`config.mk`:
```
export PLATFORM = asap7
export DESIGN_NAME = ysyx_22040125_wb_regfile
export DESIGN_NICKNAME = d
export VERILOG_FILES = /design/src/rtl/ysyx_22040125_wb_regfile_pkg.sv /design/src/rtl/ysyx_22040125_wb_regfile_load_ext.sv /design/src/rtl/ysyx_22040125_wb_regfile.sv
export SDC_FILE = /design/constraint.sdc
export NUM_CORES = 2
export LEC_CHECK = 0
export BUFFER_PORTS_ARGS = -buffer_cell BUFx2_ASAP7_75t_R
export CAP_MARGIN = 20
export CORE_UTILIZATION = 50
export CORNER = TC
export CTS_BUF_LIST = BUFx2_ASAP7_75t_R
export CTS_CLUSTER_SIZE = 30
export DETAILED_ROUTE_END_ITERATION = 10
export PLACE_DENSITY = 0.74
export SYNTH_ARGS = -nofsm -noshare
export SYNTH_HDL_FRONTEND = slang
export SYNTH_SLANG_ARGS = --single-unit
```
`constraint.sdc`:
```
# times in ps, capacitances in fF
create_clock -name clk -period 1036 [get_ports clk]
set_input_delay 103.6 -clock clk [delete_from_list [all_inputs] [get_ports clk]]
set_output_delay 103.6 -clock clk [all_outputs]
set_load 1 [all_outputs]
```
`src/rtl/ysyx_22040125_wb_regfile_pkg.sv`:
```
// Shared core constants for the writeback stage: result-source selects and
// load width/sign codes (RV64 funct3 encodings for loads).
package ysyx_22040125_wb_regfile_pkg;

  localparam int XLEN = 64;

  // Writeback source select
  localparam logic [1:0] WB_SEL_ALU  = 2'b00;
  localparam logic [1:0] WB_SEL_LOAD = 2'b01;
  localparam logic [1:0] WB_SEL_LINK = 2'b10;
  localparam logic [1:0] WB_SEL_CSR  = 2'b11;

  // Load funct3 codes
  localparam logic [2:0] F3_LB   = 3'b000;
  localparam logic [2:0] F3_LH   = 3'b001;
  localparam logic [2:0] F3_LW   = 3'b010;
  localparam logic [2:0] F3_LD   = 3'b011;
  localparam logic [2:0] F3_LBU  = 3'b100;
  localparam logic [2:0] F3_LHU  = 3'b101;
  localparam logic [2:0] F3_LWU  = 3'b110;
  localparam logic [2:0] F3_LDU  = 3'b111;

endpackage

```
`src/rtl/ysyx_22040125_wb_regfile_load_ext.sv`:
```
// Load data extraction: takes memory data already aligned to bit 0 and
// trims/extends it to 64 bits according to the load funct3 code.
module ysyx_22040125_LOAD_EXT
  import ysyx_22040125_wb_regfile_pkg::*;
(
  input  logic [XLEN-1:0] data,
  input  logic [2:0]      funct3,
  output logic [XLEN-1:0] result
);

  // Select width and sign/zero extension
  always_comb begin
    result = data;
    case (funct3)
      F3_LB:   result = {{56{data[7]}},  data[7:0]};
      F3_LH:   result = {{48{data[15]}}, data[15:0]};
      F3_LW:   result = {{32{data[31]}}, data[31:0]};
      F3_LD:   result = data;
      F3_LBU:  result = {56'd0, data[7:0]};
      F3_LHU:  result = {48'd0, data[15:0]};
      F3_LWU:  result = {32'd0, data[31:0]};
      F3_LDU:  result = data;
      default: result = data;
    endcase
  end

endmodule

```
`src/rtl/ysyx_22040125_wb_regfile.sv`:
```
// Writeback stage + integer register file. Selects the writeback value,
// writes x1..x31, serves two combinational read ports with same-cycle
// write-through, records a registered retire record and counts retirements.
module ysyx_22040125_wb_regfile
  import ysyx_22040125_wb_regfile_pkg::*;
(
  input  logic            clk,
  input  logic            rst,
  input  logic            wb_valid,
  input  logic [XLEN-1:0] wb_mem_data,
  input  logic [2:0]      wb_funct3,
  input  logic            wb_we,
  input  logic [1:0]      wb_sel,
  input  logic [XLEN-1:0] wb_alu,
  input  logic [XLEN-1:0] wb_pc,
  input  logic [4:0]      wb_rd,
  input  logic [4:0]      rs1_addr,
  input  logic [4:0]      rs2_addr,
  output logic [XLEN-1:0] rs1_data,
  output logic [XLEN-1:0] rs2_data,
  output logic            commit_valid,
  output logic [XLEN-1:0] commit_pc,
  output logic [4:0]      commit_rd,
  output logic [XLEN-1:0] commit_data,
  output logic [XLEN-1:0] retire_cnt
);

  // x0 is not stored; it is hardwired to zero on the read side
  logic [XLEN-1:0] regs [31:1];
  logic [XLEN-1:0] load_val;
  logic [XLEN-1:0] wb_value;
  logic            wr_en;

  ysyx_22040125_LOAD_EXT u_load_ext (
    .data   (wb_mem_data),
    .funct3 (wb_funct3),
    .result (load_val)
  );

  // A real write needs reset released, a live instruction, and a non-x0 target
  assign wr_en = rst && wb_valid && wb_we && (wb_rd != 5'd0);

  // Writeback source mux; link address wraps naturally at 2^64
  always_comb begin
    wb_value = wb_alu;
    case (wb_sel)
      WB_SEL_ALU:  wb_value = wb_alu;
      WB_SEL_LOAD: wb_value = load_val;
      WB_SEL_LINK: wb_value = wb_pc + 64'd4;
      WB_SEL_CSR:  wb_value = wb_alu;
      default:     wb_value = wb_alu;
    endcase
  end

  // Read port 1: zero in reset or for x0, else bypass the pending write
  always_comb begin
    rs1_data = '0;
    if (rst && (rs1_addr != 5'd0)) begin
      if (wr_en && (rs1_addr == wb_rd)) rs1_data = wb_value;
      else                              rs1_data = regs[rs1_addr];
    end
  end

  // Read port 2: same policy as port 1, fully independent
  always_comb begin
    rs2_data = '0;
    if (rst && (rs2_addr != 5'd0)) begin
      if (wr_en && (rs2_addr == wb_rd)) rs2_data = wb_value;
      else                              rs2_data = regs[rs2_addr];
    end
  end

  // Register array: clear on reset, otherwise take the qualified write
  always_ff @(posedge clk) begin
    if (!rst) begin
      for (int i = 1; i < 32; i++) regs[i] <= '0;
    end else if (wr_en) begin
      regs[wb_rd] <= wb_value;
    end
  end

  // Retire record: valid pulses for each WB instruction, fields hold on bubbles
  always_ff @(posedge clk) begin
    if (!rst) begin
      commit_valid <= 1'b0;
      commit_pc    <= '0;
      commit_rd    <= '0;
      commit_data  <= '0;
    end else if (wb_valid) begin
      commit_valid <= 1'b1;
      commit_pc    <= wb_pc;
      commit_rd    <= wb_we ? wb_rd : 5'd0;
      commit_data  <= wr_en ? wb_value : '0;
    end else begin
      commit_valid <= 1'b0;
    end
  end

  // Retired-instruction counter, free-running wrap
  always_ff @(posedge clk) begin
    if (!rst)          retire_cnt <= '0;
    else if (wb_valid) retire_cnt <= retire_cnt + 64'd1;
  end

endmodule

```
==> flow_summary.toml <==
[synthesis]
synth.yosys.seq_area_share_pct = 33.72
synth_area_leaders = "DFFHQNx1 34%, AO21x1 12%, AND3x1 11%"
yosysTopAreaCell = "DFFHQNx1"
avgSynthCellArea_um2 = 0.1119
ys_top_cells_by_count = "2644 x AO21x1, 2265 x AND3x1, 2232 x INVx1"
synth_cell_types = 38
ys_warn_count = 2
synth_top_area_share_pct = 33.72
yosysMostFrequentCell = "AO21x1"
synth_nets = 17070
async_reset_ff_share_pct = 0
synthFlopType = "DFFHQNx1"
ys_ff_latch = 2182
netlist_area_um2 = 1887
synth_cells = 16850

[sta]
post-route-period-util_pct = 80.33
fin_skew_ps = 14.35
tightest_slew_ps = 440.6
period_minus_slack_ps = 832.2
rsz0062_at_grt = "false"
setup_violations = 0
final_hold_viol_count = 0
fmax_mhz = 1202
finalSetupTns_ps = 0
slew_headroom_pct = -37.68
fin_hold_ws_ps = 18.80
drv_slew = 447

[clocking]
numCtsBuffers = 381
cts-root-buf = "BUFx2"
clkTransAtPathRegs_ps = 26
cts_tree = "built"
postCtsResizedCells = 0
cts.sinks = 2182
clk-insertion-delay-late_ps = 195
cts_buffer_depth = 4
htreeDepth = 5

[place]
gp_congestion = 0.6230
port_buffers = 541
dp_cells = 16630
dp.final_hpwl_um = 38690

[route]
wl_per_cell_um = 3.915
routed_wl_um = 69050
viasPerCell = 9.668
post-route-drc-count = 0
drtIter0Drc = 6120
ant_nets = 0
vias = 170500
dr_wl_m4_um = 15000
m2_length_um = 18350
dr_wl_m3_um = 31600
drtPass1Iterations = 6

[global_routing]
grt.overflow.total = 0
grt_max_degree = 152
grt_pass1_wl_um = 93350
grt_pass1_vias = 139300
track_usage_pct = 19.33

[cells_and_area]
post-route-util_pct = 51.24
fillers = 19640
synthToLayoutAreaGrowth_pct = 2.189
drive_gt1_share_pct = 26.15
multi_input_area_um2 = 1024
stdcell_count = 17640
register_area_um2 = 636.3
diodes = 0
final_nets = 16920

[pwr]
peakVddDrop_uv = 1016
pwr_density_cell_nw_per_um2 = 2559
leakage_nw = 1823
finalPower_mw = 4.934

[worst_setup_path]
cp-start-kind = "input pin"
path_class = "input pin to primary output"
cp.arrival_ps = 729
worstSetupEndpointType = "primary output"
cp_data_required_time_ps = 932
cp_max_fo = 151

[die]
die_y_um = 63.43
start_util_pct = 50.14
coreArea_um2 = 3763
dieArea_um2 = 4023
dieWidth_um = 63.43
ioPinCount = 542
rows = 227

[outcome]
outcome = "complete, but fails checks"
violations = "slew limit"

[worst_hold_path]
hold_class = "input pin to register"

[run]
drv_cap = 0
-- per-stage QoR --
step                      area (um^2)  worst slack [ps]
after floorplan                  1887             526.7
after global placement           1854             263.8
after detailed placement         1854             260.1
after CTS                        1922             259.4
after global routing             1928             226.3
final                            1928             203.8
-- sequential cells by signal, indices dropped and copies added (netlist names) --
| register | count |
|---|---|
| commit_rd | 5 |
| commit_pc | 64 |
| commit_valid | 1 |
| retire_cnt | 64 |
| commit_data | 64 |
| regs | 1984 |
-- power breakdown --
part / switching [mW] / internal (mW)
registers: 0.0113 / 2.50
clock network: 0.973 / 0.551
logic: 0.544 / 0.354
total: 1.53 / 3.40
-- path summary, 6_finish.rpt --
| kind | start | to | slack, ps | cells after the start |
|---|---|---|---|---|
| max | rs2_addr[0] | rs2_data[54] | 204 | 9 |
| min | wb_alu[4] | commit_data[4]$_SDFFE_PN0P_ | 19 | 5 |
| max reg2reg | retire_cnt[3]$_SDFFE_PN0P_ | retire_cnt[31]$_SDFFE_PN0P_ | 611 | 7 |
| min reg2reg | commit_data[27]$_SDFFE_PN0P_ | commit_data[27]$_SDFFE_PN0P_ | 68 | 2 |
-- metal layers --
metal  GRT usage, %  share of wire [%]  vias to the layer above
M7          0.05308              0.051                        -
M6           0.1189               0.19                       13
M5            6.521                5.7                      140
M4            9.692                 22                     2721
M3            37.97                 46                    20160
M2            40.65                 27                    89780
M1                -                  -                    57680
-- cells in the final DEF, fill, tap and decap left out, drive strengths merged, types with 3 or more instances in the layout --
cell,n
AO21,2645
INV,2297
AND3,2265
DFFHQN,2182
BUF,1794
OA211,1677
NAND2,1644
OR3,686
AND2,444
OA21,243
NOR2,211
AO32,160
AO221,160
AOI22,109
OR4,87
AND4,73
AO33,64
XNOR2,56
XOR2,47
AND5,31
OR2,22
OR5,16
AO22,15
OAI21,9
NAND3,3
AO222,3
AOI211,3
OA222,3
-- area by class of cell --
| type | count | area share [%] |
|---|---|---|
| Sequential cell | 2182 | 33.00 |
| Multi-Input combinational cell | 10680 | 53.12 |
| Clock buffer | 563 | 2.129 |
| Inverter | 2232 | 5.082 |
| Timing Repair Buffer | 1231 | 5.425 |
| Tap cell | 683 | 1.033 |
| Clock inverter | 65 | 0.2072 |
-- cell families after synthesis --
kind of cell              synth area share [%]
buffers and inverters                    11.99
AOI/OAI and AO/OA                        27.77
xor gates and xnor gates                0.8763
and+or+nand+nor                          25.64
DFF                                      33.72
-- repair_timing --
action,in CTS,in global routing
setup endpoints to repair,0,0
setup buffers,0,0
hold buffers,322,48
hold endpoints to repair,192,57
-- critical path: stages --
cell and delay (ps):
BUFx8 30, INVx4 69, BUFx10 66, OA211x2 123, OA21x2 27, OR4x1 45, AO32x1 34, OA21x2 31
BUFx2 26
Note: power is estimated with default switching activity, not from simulation.
